This design was run with modified .lib files in place of the original ASAP7 PDK's. Gate delays, capacitances and power were changed (see the excerpt below), so these are not the results of the original ASAP7. The PDK's .lef, .gds and wire RC files are unchanged.

==> config.mk <==
export PLATFORM = asap7
export DESIGN_NAME = multicycle_control
export DESIGN_NICKNAME = d
export VERILOG_FILES = /design/src/rtl/core_pkg.sv /design/src/rtl/retire_counter.sv /design/src/rtl/multicycle_control.sv
export SDC_FILE = /design/constraint.sdc
export NUM_CORES = 1
export LEC_CHECK = 0
export BUFFER_PORTS_ARGS = -buffer_cell BUFx2_ASAP7_75t_R
export CAP_MARGIN = 5
export CORE_MARGIN = 1
export CORE_UTILIZATION = 60
export CORNER = TC
export CTS_CLUSTER_SIZE = 12
export DETAILED_ROUTE_END_ITERATION = 10
export HOLD_SLACK_MARGIN = 3.0
export PLACE_DENSITY = 0.88
export SLEW_MARGIN = 15
export SYNTH_ARGS = -nofsm -noshare
export SYNTH_HDL_FRONTEND = slang
export SYNTH_SLANG_ARGS = --single-unit
export TC_NLDM_LIB_FILES = /design/modified/asap7sc7p5t_AO_RVT_TT_nldm_211120.lib /design/modified/asap7sc7p5t_INVBUF_RVT_TT_nldm_220122.lib /design/modified/asap7sc7p5t_OA_RVT_TT_nldm_211120.lib /design/modified/asap7sc7p5t_SIMPLE_RVT_TT_nldm_211120.lib /design/modified/asap7sc7p5t_SEQ_RVT_TT_nldm_220123.lib
==> constraint.sdc <==
# times in ps, capacitances in fF
create_clock -name clk -period 560 [get_ports clk]
set_input_delay 112 -clock clk [delete_from_list [all_inputs] [get_ports clk]]
set_output_delay 112 -clock clk [all_outputs]
set_load 0.5 [all_outputs]
==> src/rtl/core_pkg.sv <==
// ---------------------------------------------------------------------------
// core_pkg
//   Shared definitions for the multicycle RV32I-subset core control path:
//   FSM state encoding, the opcodes the control FSM recognises, the ALUOp
//   codes handed to alucontrol, the ALU operand-select codes and the bundle
//   of datapath control signals produced each cycle.
// ---------------------------------------------------------------------------
package core_pkg;

  // Control FSM states.
  typedef enum logic [3:0] {
    ST_IDLE,
    ST_FETCH,
    ST_DECODE,
    ST_MEM_ADR,
    ST_MEM_READ,
    ST_MEM_WB,
    ST_MEM_WRITE,
    ST_EXECUTE,
    ST_ALU_WB,
    ST_BRANCH,
    ST_TRAP
  } state_e;

  // Recognised opcodes (IR[6:0]).
  localparam logic [6:0] OP_LW  = 7'b0000011;
  localparam logic [6:0] OP_SW  = 7'b0100011;
  localparam logic [6:0] OP_R   = 7'b0110011;
  localparam logic [6:0] OP_BEQ = 7'b1100011;

  // ALUOp codes consumed by alucontrol. 2'b11 is never produced.
  localparam logic [1:0] ALUOP_ADD   = 2'b00;
  localparam logic [1:0] ALUOP_SUB   = 2'b01;
  localparam logic [1:0] ALUOP_FUNCT = 2'b10;

  // ALU operand A select.
  localparam logic SRCA_PC  = 1'b0;
  localparam logic SRCA_RS1 = 1'b1;

  // ALU operand B select.
  localparam logic [1:0] SRCB_REG  = 2'b00;
  localparam logic [1:0] SRCB_FOUR = 2'b01;
  localparam logic [1:0] SRCB_IMM  = 2'b10;

  // Everything the FSM drives into the datapath and memory in one cycle.
  typedef struct packed {
    logic       mem_req;
    logic       mem_write;
    logic       iord;
    logic       ir_write;
    logic       pc_write;
    logic       pc_write_cond;
    logic       pc_source;
    logic       alu_src_a;
    logic [1:0] alu_src_b;
    logic [1:0] alu_op;
    logic       reg_write;
    logic       mem_to_reg;
    logic       instr_done;
    logic       illegal_instr;
  } ctrl_t;

  // All-inactive control word: what IDLE, reset and unlisted outputs show.
  localparam ctrl_t CTRL_NONE = '0;

  // True for the opcodes that go through the address-calculation state.
  function automatic logic is_mem_op(input logic [6:0] op);
    return (op == OP_LW) || (op == OP_SW);
  endfunction

endpackage

==> src/rtl/retire_counter.sv <==
// ---------------------------------------------------------------------------
// retire_counter
//   Counts retired instructions. Increments by one on every clock where
//   inc_i is high and wraps from all-ones back to zero.
// Ports
//   clk      in   rising-edge clock
//   rst_n    in   asynchronous active-low reset, clears the count
//   inc_i    in   one-cycle retire pulse
//   count_o  out  CNT_W-bit running count
// ---------------------------------------------------------------------------
module retire_counter #(
  parameter int CNT_W = 32
) (
  input  logic             clk,
  input  logic             rst_n,
  input  logic             inc_i,
  output logic [CNT_W-1:0] count_o
);

  logic [CNT_W-1:0] count_q;
  logic [CNT_W-1:0] count_d;

  // Natural modulo-2^CNT_W wrap: no saturation logic wanted.
  always_comb begin
    count_d = count_q;
    if (inc_i) begin
      count_d = count_q + CNT_W'(1);
    end
  end

  always_ff @(posedge clk or negedge rst_n) begin
    if (!rst_n) begin
      count_q <= '0;
    end else begin
      count_q <= count_d;
    end
  end

  assign count_o = count_q;

endmodule

==> src/rtl/multicycle_control.sv <==
// ---------------------------------------------------------------------------
// multicycle_control
//   Main control FSM of the multicycle RV32I-subset core. Steps each
//   instruction through fetch/decode/execute/memory/writeback, drives the
//   datapath muxes and enables, produces ALUOp for alucontrol, handshakes
//   with the shared instruction/data memory, counts retired instructions
//   and traps on illegal opcodes.
// Parameters
//   CNT_W            width of the retired-instruction counter
//   TRAP_ON_ILLEGAL  1: illegal opcode enters sticky TRAP; 0: retired as NOP
// Ports
//   clk, rst_n       clock, asynchronous active-low reset
//   opcode           IR[6:0]
//   mem_ready        memory completes the current request this cycle
//   mem_req/mem_write/iord        memory request, direction, address select
//   ir_write/pc_write/pc_write_cond/pc_source   IR and PC update controls
//   alu_src_a/alu_src_b/alu_op    ALU operand selects and ALUOp
//   reg_write/mem_to_reg          register file write enable and source
//   instr_done       one-cycle pulse per retired instruction
//   retired          retired-instruction count
//   illegal_instr    sticky trap flag
// ---------------------------------------------------------------------------
module multicycle_control
  import core_pkg::*;
#(
  parameter int CNT_W           = 32,
  parameter int TRAP_ON_ILLEGAL = 1
) (
  input  logic             clk,
  input  logic             rst_n,
  input  logic [6:0]       opcode,
  input  logic             mem_ready,
  output logic             mem_req,
  output logic             mem_write,
  output logic             iord,
  output logic             ir_write,
  output logic             pc_write,
  output logic             pc_write_cond,
  output logic             pc_source,
  output logic             alu_src_a,
  output logic [1:0]       alu_src_b,
  output logic [1:0]       alu_op,
  output logic             reg_write,
  output logic             mem_to_reg,
  output logic             instr_done,
  output logic [CNT_W-1:0] retired,
  output logic             illegal_instr
);

  state_e state_q;
  state_e state_d;
  ctrl_t  ctrl;

  // -------------------------------------------------------------------------
  // State register. Every output is decoded from state_q (plus mem_ready in
  // the wait states), so forcing IDLE on reset forces every output to zero
  // immediately, without waiting for a clock.
  // -------------------------------------------------------------------------
  always_ff @(posedge clk or negedge rst_n) begin
    if (!rst_n) begin
      state_q <= ST_IDLE;
    end else begin
      // NOTE: non-blocking so every flop samples pre-edge values; a blocking
      // assignment here would create simulation order races.
      state_q <= state_d;
    end
  end

  // -------------------------------------------------------------------------
  // Next-state and control decode.
  // -------------------------------------------------------------------------
  always_comb begin
    // NOTE: defaults first so every path assigns every bit; otherwise the
    // unassigned bits would infer latches.
    state_d = state_q;
    ctrl    = CTRL_NONE;

    unique case (state_q)
      ST_IDLE: begin
        state_d = ST_FETCH;
      end

      // Read the instruction at PC and compute PC+4 in parallel. IR and PC
      // are loaded only on the cycle the memory actually answers.
      ST_FETCH: begin
        ctrl.mem_req   = 1'b1;
        ctrl.iord      = 1'b0;
        ctrl.alu_src_a = SRCA_PC;
        ctrl.alu_src_b = SRCB_FOUR;
        ctrl.alu_op    = ALUOP_ADD;
        if (mem_ready) begin
          ctrl.ir_write = 1'b1;
          ctrl.pc_write = 1'b1;
          state_d       = ST_DECODE;
        end
      end

      // PC + immediate goes into ALUOut so BRANCH can use it as the target.
      ST_DECODE: begin
        ctrl.alu_src_a = SRCA_PC;
        ctrl.alu_src_b = SRCB_IMM;
        ctrl.alu_op    = ALUOP_ADD;
        if (is_mem_op(opcode)) begin
          state_d = ST_MEM_ADR;
        end else if (opcode == OP_R) begin
          state_d = ST_EXECUTE;
        end else if (opcode == OP_BEQ) begin
          state_d = ST_BRANCH;
        end else if (TRAP_ON_ILLEGAL != 0) begin
          state_d = ST_TRAP;
        end else begin
          // Unknown opcode retires as a NOP straight out of decode.
          ctrl.instr_done = 1'b1;
          state_d         = ST_FETCH;
        end
      end

      // rs1 + offset. IR cannot change outside FETCH, so the opcode seen
      // here is the one decoded a cycle earlier.
      ST_MEM_ADR: begin
        ctrl.alu_src_a = SRCA_RS1;
        ctrl.alu_src_b = SRCB_IMM;
        ctrl.alu_op    = ALUOP_ADD;
        state_d        = (opcode == OP_SW) ? ST_MEM_WRITE : ST_MEM_READ;
      end

      ST_MEM_READ: begin
        ctrl.mem_req = 1'b1;
        ctrl.iord    = 1'b1;
        if (mem_ready) begin
          state_d = ST_MEM_WB;
        end
      end

      // A store has nothing to write back, so it retires on the cycle the
      // memory accepts the write.
      ST_MEM_WRITE: begin
        ctrl.mem_req   = 1'b1;
        ctrl.mem_write = 1'b1;
        ctrl.iord      = 1'b1;
        if (mem_ready) begin
          ctrl.instr_done = 1'b1;
          state_d         = ST_FETCH;
        end
      end

      ST_MEM_WB: begin
        ctrl.reg_write  = 1'b1;
        ctrl.mem_to_reg = 1'b1;
        ctrl.instr_done = 1'b1;
        state_d         = ST_FETCH;
      end

      ST_EXECUTE: begin
        ctrl.alu_src_a = SRCA_RS1;
        ctrl.alu_src_b = SRCB_REG;
        ctrl.alu_op    = ALUOP_FUNCT;
        state_d        = ST_ALU_WB;
      end

      ST_ALU_WB: begin
        ctrl.reg_write  = 1'b1;
        ctrl.mem_to_reg = 1'b0;
        ctrl.instr_done = 1'b1;
        state_d         = ST_FETCH;
      end

      // rs1 - rs2 sets the ALU zero flag; the datapath loads PC from the
      // precomputed target in ALUOut only when zero is set.
      ST_BRANCH: begin
        ctrl.alu_src_a     = SRCA_RS1;
        ctrl.alu_src_b     = SRCB_REG;
        ctrl.alu_op        = ALUOP_SUB;
        ctrl.pc_write_cond = 1'b1;
        ctrl.pc_source     = 1'b1;
        ctrl.instr_done    = 1'b1;
        state_d            = ST_FETCH;
      end

      // Sticky: only reset leaves TRAP.
      ST_TRAP: begin
        ctrl.illegal_instr = 1'b1;
        state_d            = ST_TRAP;
      end

      // Unused encodings recover through IDLE.
      default: begin
        state_d = ST_IDLE;
      end
    endcase
  end

  // -------------------------------------------------------------------------
  // Retire counter.
  // -------------------------------------------------------------------------
  retire_counter #(
    .CNT_W (CNT_W)
  ) u_retire_counter (
    .clk     (clk),
    .rst_n   (rst_n),
    .inc_i   (ctrl.instr_done),
    .count_o (retired)
  );

  // -------------------------------------------------------------------------
  // Output mapping.
  // -------------------------------------------------------------------------
  assign mem_req       = ctrl.mem_req;
  assign mem_write     = ctrl.mem_write;
  assign iord          = ctrl.iord;
  assign ir_write      = ctrl.ir_write;
  assign pc_write      = ctrl.pc_write;
  assign pc_write_cond = ctrl.pc_write_cond;
  assign pc_source     = ctrl.pc_source;
  assign alu_src_a     = ctrl.alu_src_a;
  assign alu_src_b     = ctrl.alu_src_b;
  assign alu_op        = ctrl.alu_op;
  assign reg_write     = ctrl.reg_write;
  assign mem_to_reg    = ctrl.mem_to_reg;
  assign instr_done    = ctrl.instr_done;
  assign illegal_instr = ctrl.illegal_instr;

  // -------------------------------------------------------------------------
  // Interface invariants.
  // -------------------------------------------------------------------------
  a_alu_op_legal : assert property (@(posedge clk) disable iff (!rst_n)
    alu_op != 2'b11);

  a_req_held : assert property (@(posedge clk) disable iff (!rst_n)
    (mem_req && !mem_ready) |=> (mem_req && $stable(iord) && $stable(mem_write)));

  a_trap_sticky : assert property (@(posedge clk) disable iff (!rst_n)
    (state_q == ST_TRAP) |=> (state_q == ST_TRAP));

endmodule

==> asap7_excerpts/config.mk <==
# Some lines of asap7/config.mk
# The design's config.mk overrides what is set with ?=.
export DONT_USE_CELLS          = *x1p*_ASAP7* *xp*_ASAP7*
export DONT_USE_CELLS          += SDF* ICG*
export MIN_ROUTING_LAYER       ?= M2
export MIN_CLK_ROUTING_LAYER   ?= M4
export MAX_ROUTING_LAYER       ?= M7
==> asap7_excerpts/tech.lef <==
# Some lines of asap7/lef/asap7_tech_1x_201209.lef
LAYER M2
  TYPE ROUTING ;
  DIRECTION HORIZONTAL ;
  WIDTH 0.018 ;
  PITCH 0.045 0.036 ;
END M2
LAYER M3
  TYPE ROUTING ;
  DIRECTION VERTICAL ;
  PITCH 0.036 ;
  WIDTH 0.018 ;
END M3
LAYER M4
  TYPE ROUTING ;
  DIRECTION HORIZONTAL ;
  PITCH 0.048 ;
  WIDTH 0.024 ;
END M4
LAYER M5
  TYPE ROUTING ;
  DIRECTION VERTICAL ;
  PITCH 0.048 ;
  WIDTH 0.024 ;
END M5
LAYER M6
  TYPE ROUTING ;
  DIRECTION HORIZONTAL ;
  PITCH 0.064 ;
  WIDTH 0.032 ;
END M6
LAYER M7
  TYPE ROUTING ;
  DIRECTION VERTICAL ;
  PITCH 0.064 ;
  WIDTH 0.032 ;
  TYPE ROUTING ;
  DIRECTION VERTICAL ;
END M7
# Some lines of asap7/lef/asap7sc7p5t_28_R_1x_220121a.lef
SITE asap7sc7p5t
  CLASS CORE ;
  SIZE 0.054 BY 0.270 ;
END asap7sc7p5t
==> asap7_excerpts/setRC.tcl <==
# Some lines of asap7/setRC.tcl
# Resistance in kohm and capacitance in fF, per um of wire. Final timing uses extracted values instead.
set_layer_rc -layer M2 -resistance 4.62311E-02 -capacitance 1.84542E-01
set_layer_rc -layer M3 -resistance 3.63251E-02 -capacitance 1.53955E-01
set_layer_rc -layer M4 -resistance 2.03083E-02 -capacitance 1.89434E-01
set_layer_rc -layer M5 -resistance 1.93005E-02 -capacitance 1.71593E-01
set_layer_rc -layer M6 -resistance 1.18619E-02 -capacitance 1.76146E-01
set_layer_rc -layer M7 -resistance 1.25311E-02 -capacitance 1.47030E-01
set_wire_rc -signal -resistance 3.23151E-02 -capacitance 1.73323E-01
set_wire_rc -clock -resistance 5.13971E-02 -capacitance 1.44549E-01
==> asap7_excerpts/modified/cells.lib <==
/* modified .lib: these are not the original PDK's values */
/* Excerpt of the modified library that the flow read. It holds, for a selection of cell families,
   the type with the most instances after synthesis of run 1. Some cells of the worst setup path
   after synthesis of run 1 are included. Some of that path's arcs have their delay table, with only
   the index points near the path's slews and loads. Further tables are examples, with their first
   few index points only. Units and nominal conditions, the same in each file, are given once.
   Everything else is left out. */
/* /design/modified/asap7sc7p5t_AO_RVT_TT_nldm_211120.lib (modified) */
library (asap7sc7p5t_AO_RVT_TT_nldm_211120) {
  delay_model : table_lookup;
  capacitive_load_unit (1,ff);
  leakage_power_unit : "1pW";
  time_unit : "1ps";
  voltage_unit : "1V";
  nom_voltage : 0.7;
  lu_table_template (delay_template_7x7_x1) {
    variable_1 : input_net_transition;
    variable_2 : total_output_net_capacitance;
  }
  cell (AO21x1_ASAP7_75t_R) {
    area : 0.08748;
    leakage_power () {
      value : 100.706;
    }
    pin (Y) {
      direction : output;
      function : "(A1 * A2) + (B)";
      timing () {
        related_pin : "A1";
        timing_sense : positive_unate;
        timing_type : combinational;
        cell_rise (delay_template_7x7_x1) {
          index_1 ("5, 10, 20");
          index_2 ("0.72, 1.44, 2.88");
          values ( \
            "9.76053, 11.6763, 15.1574", \
            "10.4091, 12.3239, 15.8018", \
            "11.6004, 13.5172, 17.0022" \
          );
        }
      }
    }
    pin (A1) {
      direction : input;
      capacitance : 0.478181;
      rise_capacitance : 0.478181;
      fall_capacitance : 0.470832;
    }
    pin (A2) {
      direction : input;
      capacitance : 0.490217;
      rise_capacitance : 0.490217;
      fall_capacitance : 0.489865;
    }
    pin (B) {
      direction : input;
      capacitance : 0.490834;
      rise_capacitance : 0.485479;
      fall_capacitance : 0.490834;
    }
  }
}
/* /design/modified/asap7sc7p5t_INVBUF_RVT_TT_nldm_220122.lib (modified) */
library (asap7sc7p5t_INVBUF_RVT_TT_nldm_211120) {
  lu_table_template (delay_template_7x7_x1) {
    variable_1 : input_net_transition;
    variable_2 : total_output_net_capacitance;
  }
  power_lut_template (power_template_7x7_x1) {
    variable_1 : input_transition_time;
    variable_2 : total_output_net_capacitance;
  }
  cell (BUFx2_ASAP7_75t_R) {
    area : 0.0729;
    leakage_power () {
      value : 79.1271;
    }
    pin (Y) {
      direction : output;
      function : "A";
      timing () {
        related_pin : "A";
        timing_sense : positive_unate;
        timing_type : combinational;
        cell_rise (delay_template_7x7_x1) {
          index_1 ("5, 10");
          index_2 ("1.44, 2.88");
          values ( \
            "12.1688, 14.5512", \
            "13.4461, 15.7785" \
          );
        }
      }
    }
    pin (A) {
      direction : input;
      capacitance : 0.416738;
      rise_capacitance : 0.416738;
      fall_capacitance : 0.416699;
    }
  }
  cell (INVx1_ASAP7_75t_R) {
    area : 0.04374;
    leakage_power () {
      value : 29.6721;
    }
    pin (Y) {
      direction : output;
      function : "!A";
      timing () {
        related_pin : "A";
        timing_sense : negative_unate;
        timing_type : combinational;
        cell_rise (delay_template_7x7_x1) {
          index_1 ("10, 20, 40");
          index_2 ("0.72, 1.44");
          values ( \
            "5.65458, 7.55034", \
            "7.53558, 9.92459", \
            "10.1984, 13.4541" \
          );
        }
        cell_fall (delay_template_7x7_x1) {
          index_1 ("5, 10, 20");
          index_2 ("1.44, 2.88, 5.76");
          values ( \
            "5.45754, 8.50076, 14.5754", \
            "6.60374, 9.64392, 15.697", \
            "8.6933, 11.9611, 18.0031" \
          );
        }
      }
      internal_power () {
        related_pin : "A";
        rise_power (power_template_7x7_x1) {
          index_1 ("5, 10");
          index_2 ("0.72, 1.44, 2.88");
          values ( \
            "0.130086, 0.13349, 0.135789", \
            "0.124374, 0.127585, 0.128568" \
          );
        }
      }
    }
    pin (A) {
      direction : input;
      capacitance : 0.483544;
      rise_capacitance : 0.483544;
      fall_capacitance : 0.483325;
    }
  }
}
/* /design/modified/asap7sc7p5t_OA_RVT_TT_nldm_211120.lib (modified) */
library (asap7sc7p5t_OA_RVT_TT_nldm_211120) {
  lu_table_template (delay_template_7x7_x1) {
    variable_1 : input_net_transition;
    variable_2 : total_output_net_capacitance;
  }
  cell (OA21x2_ASAP7_75t_R) {
    area : 0.10206;
    leakage_power () {
      value : 83.5763;
    }
    pin (Y) {
      direction : output;
      function : "(A1 * B) + (A2 * B)";
      timing () {
        related_pin : "A1";
        timing_sense : positive_unate;
        timing_type : combinational;
        cell_rise (delay_template_7x7_x1) {
          index_1 ("5, 10");
          index_2 ("1.44, 2.88, 5.76");
          values ( \
            "15.9865, 18.7817, 23.633", \
            "17.1392, 19.9324, 24.7778" \
          );
        }
      }
    }
    pin (A1) {
      direction : input;
      capacitance : 0.499216;
      rise_capacitance : 0.49243;
      fall_capacitance : 0.499216;
    }
    pin (A2) {
      direction : input;
      capacitance : 0.526402;
      rise_capacitance : 0.525532;
      fall_capacitance : 0.526402;
    }
    pin (B) {
      direction : input;
      capacitance : 0.515389;
      rise_capacitance : 0.515389;
      fall_capacitance : 0.5086;
    }
  }
}
/* /design/modified/asap7sc7p5t_SIMPLE_RVT_TT_nldm_211120.lib (modified) */
library (asap7sc7p5t_SIMPLE_RVT_TT_nldm_211120) {
  lu_table_template (delay_template_7x7_x1) {
    variable_1 : input_net_transition;
    variable_2 : total_output_net_capacitance;
  }
  power_lut_template (power_template_7x7_x1) {
    variable_1 : input_transition_time;
    variable_2 : total_output_net_capacitance;
  }
  cell (AND3x1_ASAP7_75t_R) {
    area : 0.08748;
    leakage_power () {
      value : 68.5168;
    }
    pin (Y) {
      direction : output;
      function : "(A * B * C)";
      timing () {
        related_pin : "C";
        timing_sense : positive_unate;
        timing_type : combinational;
        cell_fall (delay_template_7x7_x1) {
          index_1 ("10, 20, 40");
          index_2 ("0.72, 1.44, 2.88, 5.76");
          values ( \
            "9.72409, 11.2582, 14.067, 19.4572", \
            "11.6805, 13.2101, 16.0255, 21.4297", \
            "14.8072, 16.4016, 19.2889, 24.7108" \
          );
        }
      }
    }
    pin (A) {
      direction : input;
      capacitance : 0.448214;
      rise_capacitance : 0.447718;
      fall_capacitance : 0.448214;
    }
    pin (B) {
      direction : input;
      capacitance : 0.420291;
      rise_capacitance : 0.420291;
      fall_capacitance : 0.411237;
    }
    pin (C) {
      direction : input;
      capacitance : 0.41974;
      rise_capacitance : 0.41974;
      fall_capacitance : 0.409851;
    }
  }
  cell (NAND3x1_ASAP7_75t_R) {
    area : 0.16038;
    leakage_power () {
      value : 67.8519;
    }
    pin (Y) {
      direction : output;
      function : "(!A) + (!B) + (!C)";
      timing () {
        related_pin : "A";
        timing_sense : negative_unate;
        timing_type : combinational;
        cell_rise (delay_template_7x7_x1) {
          index_1 ("5, 10");
          index_2 ("0.72, 1.44");
          values ( \
            "5.7346, 7.61808", \
            "6.7014, 8.59565" \
          );
        }
      }
    }
    pin (A) {
      direction : input;
      capacitance : 1.31945;
      rise_capacitance : 1.31834;
      fall_capacitance : 1.31945;
    }
    pin (B) {
      direction : input;
      capacitance : 1.28554;
      rise_capacitance : 1.28554;
      fall_capacitance : 1.23131;
    }
    pin (C) {
      direction : input;
      capacitance : 1.23216;
      rise_capacitance : 1.23216;
      fall_capacitance : 1.17282;
    }
  }
  cell (NOR2x1_ASAP7_75t_R) {
    area : 0.08748;
    leakage_power () {
      value : 46.7758;
    }
    pin (Y) {
      direction : output;
      function : "(!A * !B)";
      timing () {
        related_pin : "A";
        timing_sense : negative_unate;
        timing_type : combinational;
        cell_rise (delay_template_7x7_x1) {
          index_1 ("5, 10");
          index_2 ("0.72, 1.44");
          values ( \
            "7.78677, 10.1407", \
            "9.04829, 11.4208" \
          );
        }
      }
    }
    pin (A) {
      direction : input;
      capacitance : 1.09148;
      rise_capacitance : 1.05048;
      fall_capacitance : 1.09148;
    }
    pin (B) {
      direction : input;
      capacitance : 1.10873;
      rise_capacitance : 1.10873;
      fall_capacitance : 1.10603;
    }
  }
  cell (OR4x1_ASAP7_75t_R) {
    area : 0.10206;
    leakage_power () {
      value : 55.0727;
    }
    pin (Y) {
      direction : output;
      function : "(A) + (B) + (C) + (D)";
    }
    pin (A) {
      direction : input;
      capacitance : 0.584252;
      rise_capacitance : 0.584252;
      fall_capacitance : 0.580648;
    }
    pin (B) {
      direction : input;
      capacitance : 0.540818;
      rise_capacitance : 0.530253;
      fall_capacitance : 0.540818;
    }
    pin (C) {
      direction : input;
      capacitance : 0.536821;
      rise_capacitance : 0.526288;
      fall_capacitance : 0.536821;
    }
    pin (D) {
      direction : input;
      capacitance : 0.555887;
      rise_capacitance : 0.543696;
      fall_capacitance : 0.555887;
    }
  }
  cell (OR5x1_ASAP7_75t_R) {
    area : 0.11664;
    pin (Y) {
      direction : output;
      function : "(A) + (B) + (C) + (D) + (E)";
      timing () {
        related_pin : "E";
        timing_sense : positive_unate;
        timing_type : combinational;
        cell_fall (delay_template_7x7_x1) {
          index_1 ("5, 10");
          index_2 ("0.72, 1.44");
          values ( \
            "27.2569, 29.9915", \
            "27.9181, 30.6306" \
          );
        }
      }
    }
    pin (A) {
      direction : input;
      capacitance : 0.506328;
      rise_capacitance : 0.506328;
      fall_capacitance : 0.504991;
    }
    pin (B) {
      direction : input;
      capacitance : 0.460274;
      rise_capacitance : 0.448993;
      fall_capacitance : 0.460274;
    }
    pin (C) {
      direction : input;
      capacitance : 0.458646;
      rise_capacitance : 0.447042;
      fall_capacitance : 0.458646;
    }
    pin (D) {
      direction : input;
      capacitance : 0.459263;
      rise_capacitance : 0.4479;
      fall_capacitance : 0.459263;
    }
    pin (E) {
      direction : input;
      capacitance : 0.495825;
      rise_capacitance : 0.483639;
      fall_capacitance : 0.495825;
    }
  }
  cell (TIEHIx1_ASAP7_75t_R) {
    area : 0.04374;
    leakage_power () {
      value : 0.394575;
    }
    pin (H) {
      direction : output;
      function : "1";
    }
  }
  cell (XNOR2x2_ASAP7_75t_R) {
    area : 0.16038;
    leakage_power () {
      value : 193.96;
    }
    pin (Y) {
      direction : output;
      function : "(A * B) + (!A * !B)";
      timing () {
        related_pin : "A";
        timing_sense : positive_unate;
        timing_type : combinational;
        when : "B";
        cell_rise (delay_template_7x7_x1) {
          index_1 ("5, 10");
          index_2 ("1.44, 2.88, 5.76");
          values ( \
            "14.5237, 16.9748, 21.184", \
            "15.2894, 17.7402, 21.9503" \
          );
        }
      }
      internal_power () {
        related_pin : "B";
        when : "!A";
        rise_power (power_template_7x7_x1) {
          index_1 ("5, 10");
          index_2 ("1.44, 2.88, 5.76");
          values ( \
            "0.577835, 0.587084, 0.596173", \
            "0.573164, 0.582029, 0.590785" \
          );
        }
      }
    }
    pin (A) {
      direction : input;
      capacitance : 0.972655;
      rise_capacitance : 0.968393;
      fall_capacitance : 0.972655;
    }
    pin (B) {
      direction : input;
      capacitance : 0.940348;
      rise_capacitance : 0.940348;
      fall_capacitance : 0.83577;
    }
  }
}
/* /design/modified/asap7sc7p5t_SEQ_RVT_TT_nldm_220123.lib (modified) */
library (asap7sc7p5t_SEQ_RVT_TT_nldm_220123) {
  lu_table_template (delay_template_7x7) {
    variable_1 : input_net_transition;
    variable_2 : total_output_net_capacitance;
  }
  power_lut_template (passive_power_template_7x1) {
    variable_1 : input_transition_time;
  }
  cell (DFFASRHQNx1_ASAP7_75t_R) {
    area : 0.37908;
    leakage_power () {
      value : 144.278;
    }
    pin (QN) {
      direction : output;
      function : "IQN";
      timing () {
        related_pin : "CLK";
        timing_sense : non_unate;
        timing_type : rising_edge;
        cell_rise (delay_template_7x7) {
          index_1 ("5, 10");
          index_2 ("0.72, 1.44, 2.88");
          values ( \
            "52.3117, 57.6021, 66.3016", \
            "54.0709, 59.3595, 68.065" \
          );
        }
      }
    }
    pin (CLK) {
      direction : input;
      capacitance : 0.536963;
      rise_capacitance : 0.536963;
      fall_capacitance : 0.534871;
      internal_power () {
        when : "(!D * !RESETN * !SETN * !QN)";
        rise_power (passive_power_template_7x1) {
          index_1 ("5, 10, 20");
          values ( \
            "0.218951, 0.216569, 0.212567" \
          );
        }
      }
    }
    pin (D) {
      direction : input;
      capacitance : 0.651548;
      rise_capacitance : 0.651548;
      fall_capacitance : 0.648156;
    }
    pin (RESETN) {
      direction : input;
      capacitance : 0.858156;
      rise_capacitance : 0.858156;
      fall_capacitance : 0.855296;
    }
    pin (SETN) {
      direction : input;
      capacitance : 1.25216;
      rise_capacitance : 1.2496;
      fall_capacitance : 1.25216;
    }
    ff (IQN,IQNN) {
      clear : "!SETN";
      clocked_on : "CLK";
      next_state : "!D";
      preset : "!RESETN";
    }
  }
}
Results with the modified .lib:
* Use of the excerpt's cells after synthesis of run 1
Cells by type:
- INVx1 | count 44, area 1.925 µm²
- DFFASRHQNx1 | count 36, area 13.647 µm²
- XNOR2x2 | count 25, area 4.010 µm²
- OR4x1 | count 18, area 1.837 µm²
- NOR2x1 | count 16, area 1.400 µm²
- AND3x1 | count 15, area 1.312 µm²
- BUFx2 | count 13, area 0.948 µm²
- OR5x1 | count 7, area 0.816 µm²
- OA21x2 | count 6, area 0.612 µm²
- AO21x1 | count 2, area 0.175 µm²
- NAND3x1 | count 1, area 0.160 µm²
- TIEHIx1 | count 1, area 0.044 µm²
- types not in the excerpt (20) | count 60, area 7.130 µm²
- all cells | count 244, area 34.015 µm²

* Worst setup path after synthesis of run 1, arc by arc
Ideal clock, no wire load.
Launch: path type input port to output port, input arrival 112.0 ps
Arc by arc:
- INVx1 | arc A->Y, transitions rise->fall, input transition 0.0 ps, fanout 4, load capacitance 1.70 fF, arc delay 4.9 ps, arrival at the output 116.9 ps
- OR5x1 | arc E->Y, transitions fall->fall, input transition 8.1 ps, fanout 2, load capacitance 1.29 fF, arc delay 29.8 ps, arrival at the output 146.7 ps
- AND3x1 | arc C->Y, transitions fall->fall, input transition 12.3 ps, fanout 4, load capacitance 2.40 fF, arc delay 13.6 ps, arrival at the output 160.3 ps
- INVx1 | arc A->Y, transitions fall->rise, input transition 10.9 ps, fanout 2, load capacitance 0.92 fF, arc delay 6.4 ps, arrival at the output 166.6 ps
At the end point: arrival time 166.6 ps, required time 448.0 ps, path slack 281.4 ps

Results with the modified .lib:
==> impl_metrics.toml, run 1 <==
[status]
status = "finished clean"

[clock_tree]
cts_setup_buffers = 0
cts_buffers = 5
cts_tree = "built"
clockRootBuffer = "BUFx2"
cts.repair.resized = 0
cts_buffer_depth = 2
htree_num_levels = 2
insertion_delay_ps = 38
clock_sinks = 36
clk_pin_slew_ps = 29
holdBufCountCts = 0

[min_path]
hp-class = "reg2reg"

[sta]
tightestPinTransition_ps = 135
skew_ps = 4.64
grt_setup_unrepaired = "no"
setup_ws_ps = 223
hold_viol = 0
slew_headroom = 0.577
drv_slew = 0
setup_tns_ps = 0
max_freq_mhz = 2970
period_needed_ps = 337
setup_viol = 0
period_share = 0.602

[setup_path]
critical_path_arrival_ps = 225
cp.required_ps = 448
crit_fanout = 13
critPathLaunchType = "flip-flop"
path_buf_inv = 3
slowest_delay_ps = 99
worstSetupPathType = "reg2out"
crit_chain = "INVx1, OR3x1, AND3x1, INVx1, BUFx2"
crit_top_cell = "INVx1"
slowest_stage = "DFFASRHQNx1"
end_kind = "output port"
critPathTopFamily = "flip-flops"

[logic_synthesis]
netlist_area_sq_um = 34.0
synth_seq_cells = 36
synth_warnings = 1
synth-seq-area-share = 0.401
async_reset_ff_frac = 1.00
synth_area_per_cell_sq_um = 0.139
ys.flop_type = "DFFASRHQNx1"
ys_types = 32
synthCells = 244

[pwr]
max-vdd-ir-drop_mv = 1.77
leakage_nw = 21.3
power_mw = 0.326
p_per_area_nw_per_um2 = 8040

[drt]
vias_per_cell = 6.46
wirelength_um = 627
wl_per_cell_um = 1.65
via_count = 2461
drt_iter0_drc = 94
drcViolationCount = 0
antenna_left = 0
first_pass_iters = 4

[placed_design]
port_buffers = 57
dp_hpwl_um = 492
gp_congestion = 0.540
pre_cts_ws_ps = 250

[finish]
nets = 336
finalCoreUtilization = 0.747
layout-drive-gt1-share = 0.367
area_delta_synth_final_pct = 19.4
diodes = 0

[global_route]
grt.total_usage = 0.0885
grt_max_degree = 37
overflow = 0
grt_pass1_vias = 2405
grt_pass1_wl_um = 1040

[die]
die_h_um = 9.53
die_w_um = 9.53
die_area_sq_um = 90.8
initial_core_util = 0.626
row_count = 27
boundaryPins = 58
core_sq_um = 54.3

[run]
drv_cap = 0
## final cells by class
type	count	area, sq um
multi-input cells	142	16.6
fillers	285	13.7
flip-flops and latches	36	13.6
repair buffers	57	4.16
inverters	48	2.26
well taps	54	1.57
tie cells	36	1.57
clock buffers	7	0.685
clock inverters	1	0.117
## path summary, 6_finish.rpt
kind                                                           from                                  endpoint  slack (ps)  cells past startpoint
min                        u_retire_counter.count_o[30]$_DFFE_PN0P_  u_retire_counter.count_o[30]$_DFFE_PN0P_          54                      1
max in group asynchronous                                     rst_n  u_retire_counter.count_o[26]$_DFFE_PN0P_         441                      1
max                                          state_q[2]$_DFFE_PN0P_                                instr_done         223                      5
min reg2reg                u_retire_counter.count_o[30]$_DFFE_PN0P_  u_retire_counter.count_o[30]$_DFFE_PN0P_          54                      1
min in group asynchronous                                     rst_n   u_retire_counter.count_o[4]$_DFFE_PN0P_          86                      1
max reg2reg                                  state_q[2]$_DFFE_PN0P_  u_retire_counter.count_o[26]$_DFFE_PN0P_         306                      5
## per-layer routing
layer	up-vias	wire [um]	global-route usage
M4	32	84	0.0400
M1	937	-	-
M5	0	23	0.0288
M3	201	317	0.181
M6	0	0	0
M2	1291	201	0.183
M7	-	0	0
## stage by stage
| step | std cells | area (sq um) | hold WS, ps |
|---|---|---|---|
| global placement | 373 | 39.8 | 54.9 |
| finish | 381 | 40.6 | 53.8 |
| detailed placement | 373 | 39.8 | 55.7 |
| CTS | 381 | 40.6 | 54.0 |
| global route | 381 | 40.6 | 54.6 |
| floorplan | 279 | 35.5 | 53.4 |
## kinds of logic (layout without fill, tap and decap cells)
group,Yosys count,in the layout,synth area share
AND/OR/NAND/NOR,94,94,0.270
buffers and inverters,65,113,0.110
flip-flops,36,36,0.401
XOR/XNOR,31,31,0.149
AO/OA/AOI/OAI,17,17,0.0686
other,1,36,0.00129
## state kept, by name (all words and copies together) (netlist names)
name / count
state_q: 4
u_retire_counter.count_o: 32
## Yosys cell counts, types with 2 or more instances
| library cell | number | area share |
|---|---|---|
| NOR2x1 | 16 | 0.041 |
| INVx1 | 44 | 0.057 |
| OA33x2 | 2 | 0.0086 |
| OR3x1 | 7 | 0.018 |
| OA31x2 | 3 | 0.019 |
| AND4x1 | 10 | 0.030 |
| OA21x2 | 6 | 0.018 |
| BUFx2 | 13 | 0.028 |
| AO21x1 | 2 | 0.0051 |
| XNOR2x1 | 6 | 0.031 |
| OR5x1 | 7 | 0.024 |
| DFFASRHQNx1 | 36 | 0.40 |
| BUFx3 | 3 | 0.0077 |
| XNOR2x2 | 25 | 0.12 |
| OR2x2 | 5 | 0.013 |
| AND2x2 | 6 | 0.015 |
| INVx2 | 2 | 0.0034 |
| OR4x1 | 18 | 0.054 |
| AND5x1 | 6 | 0.021 |
| AND3x1 | 15 | 0.039 |
## cells in the final DEF (no fill, tap or decap), types with 2 or more instances in the layout
cell	n
AND2x2	6
AND3x1	15
AND4x1	10
AND5x1	6
AO21x1	2
BUFx2	62
DFFASRHQNx1	36
INVx1	44
INVx2	2
INVx6	2
NOR2x1	16
OA21x2	6
OA31x2	3
OA33x2	2
OR2x2	5
OR3x1	7
OR4x1	18
OR5x1	7
TIEHIx1	36
XNOR2x1	6
XNOR2x2	25
## power by group
| group | internal, mW | leakage, nW | total, mW | switching (mW) |
|---|---|---|---|---|
| registers | 0.0819 | 3.53 | 0.111 | 0.0295 |
| clock network | 0.0199 | 0.554 | 0.0481 | 0.0281 |
| logic | 0.0962 | 17.2 | 0.167 | 0.0707 |
| total | 0.198 | 21.3 | 0.326 | 0.128 |
Note: power is estimated with default switching activity, not from simulation.
==> run 2: changes to the inputs <==
ABC_AREA = 1   (was default)
CORE_UTILIZATION = 52   (was 60)
PLACE_DENSITY = 0.79   (was 0.88)
clock period = 279 ps   (was 560 ps; I/O delays follow)
Results with the modified .lib:
==> impl_metrics.toml, run 2 <==
[status]
status = "finished clean"

[clock_tree]
htree_num_levels = 2
holdBufCountCts = 0
insertion_delay_ps = 39
cts_buffer_depth = 2
cts_buffers = 5
cts_tree = "built"
clock_sinks = 36
clockRootBuffer = "BUFx2"
cts.repair.resized = 0
clk_pin_slew_ps = 29

[run]
drv_cap = 0

[setup_path]
critical_path_arrival_ps = 208
slowest_delay_ps = 69
crit_chain = "INVx1, NAND2x1, OR3x2, NAND2x2, BUFx2"
cp.required_ps = 223
slowest_stage = "DFFASRHQNx1"
crit_fanout = 14
end_kind = "output port"
critPathLaunchType = "flip-flop"
worstSetupPathType = "reg2out"

[sta]
max_freq_mhz = 3800
slew_headroom = 0.562
hold_viol = 0
tightestPinTransition_ps = 140
setup_viol = 0
grt_setup_unrepaired = "no"
setup_tns_ps = 0
period_needed_ps = 263
skew_ps = 4.65
period_share = 0.944
drv_slew = 0

[logic_synthesis]
synthAdderAreaFrac = 0
async_reset_ff_frac = 1.00
ys_types = 31
synthTopCellsByArea = "DFFASRHQNx1, AND2x2, NAND2x1"
synth_warnings = 1
ys.flop_type = "DFFASRHQNx1"
yosysMostFrequentCell = "AND2x2"
synth_area_per_cell_sq_um = 0.127
synth_top_area_cell = "DFFASRHQNx1"
synth_common_cells = "AND2x2, INVx1, DFFASRHQNx1, NAND2x1, NOR2x1"
synth_top_area_share = 0.318
netlist_area_sq_um = 42.9
synth_seq_cells = 36
synth_comb_area_leader = "simple AND/OR/NAND/NOR gates"
synthCells = 337
synth_compound_area_frac = 0.109
synth_simple_gate_area_frac = 0.379
synth-seq-area-share = 0.318
synthXorXnorAreaFrac = 0.0846

[finish]
area_delta_synth_final_pct = 15.6
finalCoreUtilization = 0.617
multi_input_area_sq_um = 24.6
largest_reg_flops = 32
nets = 431
regArea_sq_um = 13.6
final_common_cell = "BUFx2"
diodes = 0
final_cell_mix = "BUFx2, AND2x2, INVx1"
fill_cells = 447
layout-drive-gt1-share = 0.389

[global_route]
grt_pass1_wl_um = 1320
overflow = 0
grt_pass1_vias = 2852
grt.total_usage = 0.0832
grt_max_degree = 37

[placed_design]
port_buffers = 57
dp_hpwl_um = 666
gp_congestion = 0.581

[pwr]
switching_power_mw = 0.316
pwr-share-seq = 0.277
max-vdd-ir-drop_mv = 3.69
leakage_nw = 26.1
switching_share = 0.464
comb_power_share = 0.595
clock_power_share = 0.128
internal-power_mw = 0.365
p_per_area_nw_per_um2 = 13700

[drt]
first_pass_iters = 3
wl_per_cell_um = 1.67
drt_iter0_drc = 53
drcViolationCount = 0
vias_per_cell = 5.92
via_count = 2891
antenna_left = 0
wirelength_um = 816

[die]
die_w_um = 11.1
row_count = 33
initial_core_util = 0.534
die_area_sq_um = 123
die_h_um = 11.1
core_sq_um = 80.4
boundaryPins = 58

[min_path]
hp-class = "in2reg"
==> run 2: cell types whose count changed after synthesis, moves of 15 or more <==
cell	before	now
NOR2x1	16	33
AND2x2	6	52
XOR2x2	0	15
OR4x1	18	0
XNOR2x2	25	0
NAND2x1	0	35
==> run 2: per-stage QoR <==
stage | power, mW | hold slack (ps) | cells | area [sq um] | setup WS, ps
2_1_floorplan | 0.562 | 34.2 | 372 | 44.4 | 82.4
3_3_place_gp | 0.583 | 57.2 | 477 | 48.4 | 50.8
3_5_place_dp | 0.588 | 60.0 | 477 | 48.4 | 48.1
4_1_cts | 0.678 | 27.0 | 486 | 49.4 | 5.67
5_1_grt | 0.709 | 26.2 | 488 | 49.6 | 6.38
6_report | 0.681 | 28.5 | 488 | 49.6 | 15.7
==> run 2: area by class of cell <==
class	count	area share
sequential	36	0.275
tie	36	0.0318
multi-input combinational	229	0.496
tap	66	0.0388
inverter	51	0.0476
clock buffer	5	0.00735
clock inverter	3	0.0106
timing repair buffer	62	0.0926
==> run 2: what timing repair did <==
item,4_1_cts,5_1_grt
endpoints found under the setup margin,1,1
setup buffers,1,2
endpoints found under the hold margin,0,0
==> run 2: power groups by stage <==
stage | Sequential, mW | Clock (mW) | Combinational, mW
5_1_grt | 0.191 | 0.0932 | 0.424
3_3_place_gp | 0.196 | 0 | 0.387
3_5_place_dp | 0.198 | 0 | 0.390
4_1_cts | 0.192 | 0.0886 | 0.397
6_report | 0.189 | 0.0869 | 0.405
2_1_floorplan | 0.181 | 0 | 0.381
==> run 2: metal layers <==
metal / vias to the layer above / track usage / wire, um
M5: 0 / 0.0208 / 23
M4: 34 / 0.0266 / 70
M6: 0 / 0 / 0
M7: - / 0 / 0
M2: 1556 / 0.179 / 306
M1: 1146 / - / -
M3: 155 / 0.177 / 415
==> run 2: cell families (layout without fill, tap and decap cells) <==
logic type / Yosys count / count (layout)
AO/OA/AOI/OAI: 40 / 40
XOR/XNOR: 22 / 22
buffers and inverters: 71 / 121
flip-flops: 36 / 36
other: 1 / 36
AND/OR/NAND/NOR: 167 / 167
==> run 2: final timing paths <==
| path | from | endpoint | slack [ps] | cells after the start |
|---|---|---|---|---|
| min reg2reg | u_retire_counter.count_o[3]$_DFFE_PN0P_ | u_retire_counter.count_o[3]$_DFFE_PN0P_ | 57 | 1 |
| max in group asynchronous | rst_n | u_retire_counter.count_o[10]$_DFFE_PN0P_ | 216 | 1 |
| min in group asynchronous | rst_n | u_retire_counter.count_o[29]$_DFFE_PN0P_ | 29 | 1 |
| min | opcode[4] | state_q[2]$_DFFE_PN0P_ | 29 | 4 |
| max reg2reg | state_q[0]$_DFFE_PN0P_ | u_retire_counter.count_o[21]$_DFFE_PN0P_ | 61 | 6 |
| max | state_q[2]$_DFFE_PN0P_ | instr_done | 16 | 5 |
==> run 2: worst max-delay path, delay by kind of cell, from the launching register on <==
family	cells	cell delay (ps)
DFF	1	69
buffers and inverters	2	33
and+or+nand+nor	3	65
==> run 3: changes to the inputs <==
CORE_UTILIZATION = 57   (was 52)
PLACE_DENSITY = 0.82   (was 0.79)
clock period = 290 ps   (was 279 ps; I/O delays follow)
Results with the modified .lib:
==> impl_metrics.toml, run 3 (synthesis results as in run 2) <==
[pwr]
p_per_area_nw_per_um2 = 13000
power_mw = 0.634
switching_power_mw = 0.290
clock_power_share = 0.122
internal-power_mw = 0.344
max-vdd-ir-drop_mv = 3.83
pwr-share-seq = 0.293
leakage_nw = 25.7
comb_power_share = 0.585
switching_share = 0.457

[die]
die_h_um = 10.7
core_sq_um = 72.3
row_count = 31
die_area_sq_um = 114
initial_core_util = 0.593
die_w_um = 10.7
boundaryPins = 58

[placed_design]
gp_congestion = 0.573
dp_hpwl_um = 641
pre_cts_ws_ps = 55.4
port_buffers = 57

[finish]
multi_input_area_sq_um = 24.6
regArea_sq_um = 13.6
nets = 427
layout-drive-gt1-share = 0.381
fill_cells = 438
area_delta_synth_final_pct = 13.7
diodes = 0
finalCoreUtilization = 0.675
final_cell_mix = "BUFx2, AND2x2, INVx1"
final_common_cell = "BUFx2"
largest_reg_flops = 32

[drt]
antenna_left = 0
drt_iter0_drc = 64
drcViolationCount = 0
first_pass_iters = 3
via_count = 2833
wl_per_cell_um = 1.59
vias_per_cell = 5.91
wirelength_um = 764

[min_path]
min_path_cells = 4
hp-class = "in2reg"

[clock_tree]
cts_buffers = 5
cts.repair.resized = 0
cts_setup_buffers = 0
cts_buffer_depth = 2
cts_tree = "built"
clock_sinks = 36
htree_num_levels = 2
clk_pin_slew_ps = 26
clockRootBuffer = "BUFx2"
holdBufCountCts = 0
insertion_delay_ps = 37

[sta]
skew_ps = 4.07
period_share = 0.959
grt_setup_unrepaired = "no"
max_freq_mhz = 3600
hold_viol = 0
setup_tns_ps = 0
setup_ws_ps = 11.9
period_needed_ps = 278
tightestPinTransition_ps = 129
drv_slew = 0
hold_slack_ps = 33.0
setup_viol = 0
slew_headroom = 0.595

[global_route]
grt_max_degree = 37
grt_pass1_wl_um = 1260
overflow = 0
grt_pass1_vias = 2769
grt.total_usage = 0.0868

[setup_path]
critical_path_arrival_ps = 220
reg2regPathDepth = 5
crit_fanout = 14
worstSetupPathType = "reg2out"
end_kind = "output port"
critPathLaunchType = "flip-flop"
cp.required_ps = 232

[run]
drv_cap = 0

[status]
status = "finished clean"
[run 3: cell types whose count changed in the layout (fill, tap and decap cells not counted), sizes merged]
| cell | previous run | this run |
|---|---|---|
| BUF | 67 | 64 |
| CKINVDC | 1 | 0 |
| INV | 53 | 52 |
[run 3: per-stage QoR]
stage | cell area (sq um) | instances
2_1_floorplan | 44.4 | 372
6_report | 48.8 | 479
5_1_grt | 48.8 | 479
3_5_place_dp | 48.2 | 472
4_1_cts | 48.8 | 479
3_3_place_gp | 48.2 | 472
[run 3: layout make-up]
cell class	instances	area share
well taps	62	0.0370
inverters	51	0.0484
multi-input cells	229	0.504
repair buffers	58	0.0869
flip-flops and latches	36	0.280
clock inverters	1	0.00179
tie cells	36	0.0323
clock buffers	6	0.00986
[run 3: final timing paths]
check / startpoint / to / slack, ps
worst max-delay path: state_q[1]$_DFFE_PN0P_ / instr_done / 12
worst min-delay path: opcode[4] / state_q[2]$_DFFE_PN0P_ / 33
worst max register to register: state_q[3]$_DFFE_PN0P_ / u_retire_counter.count_o[21]$_DFFE_PN0P_ / 49
worst min register to register: u_retire_counter.count_o[3]$_DFFE_PN0P_ / u_retire_counter.count_o[3]$_DFFE_PN0P_ / 56
max in group asynchronous: rst_n / u_retire_counter.count_o[23]$_DFFE_PN0P_ / 225
min in group asynchronous: rst_n / u_retire_counter.count_o[2]$_DFFE_PN0P_ / 33
[run 3: per-layer routing]
layer	wire, um	vias to the layer above	share of wire	global-route usage
M1	-	1136	-	-
M7	0	-	0	0
M6	0	0	0	0
M4	61	43	0.080	0.0288
M5	35	0	0.046	0.0281
M2	273	1528	0.36	0.179
M3	393	126	0.51	0.186
[run 3: critical path, cell delays in order (launching register included)]
cell and delay, ps:
DFFASRHQNx1 82, INVx2 16, NAND2x2 7, OR3x2 33
NAND2x2 25, BUFx2 18
[run 3: power by group through the flow]
| stage | sequential, mW | combinational, mW | clock [mW] |
|---|---|---|---|
| finish | 0.186 | 0.371 | 0.0773 |
| global route | 0.188 | 0.390 | 0.0825 |
| CTS | 0.186 | 0.374 | 0.0780 |
| detailed placement | 0.189 | 0.372 | 0 |
| global placement | 0.188 | 0.368 | 0 |
| floorplan | 0.174 | 0.366 | 0 |
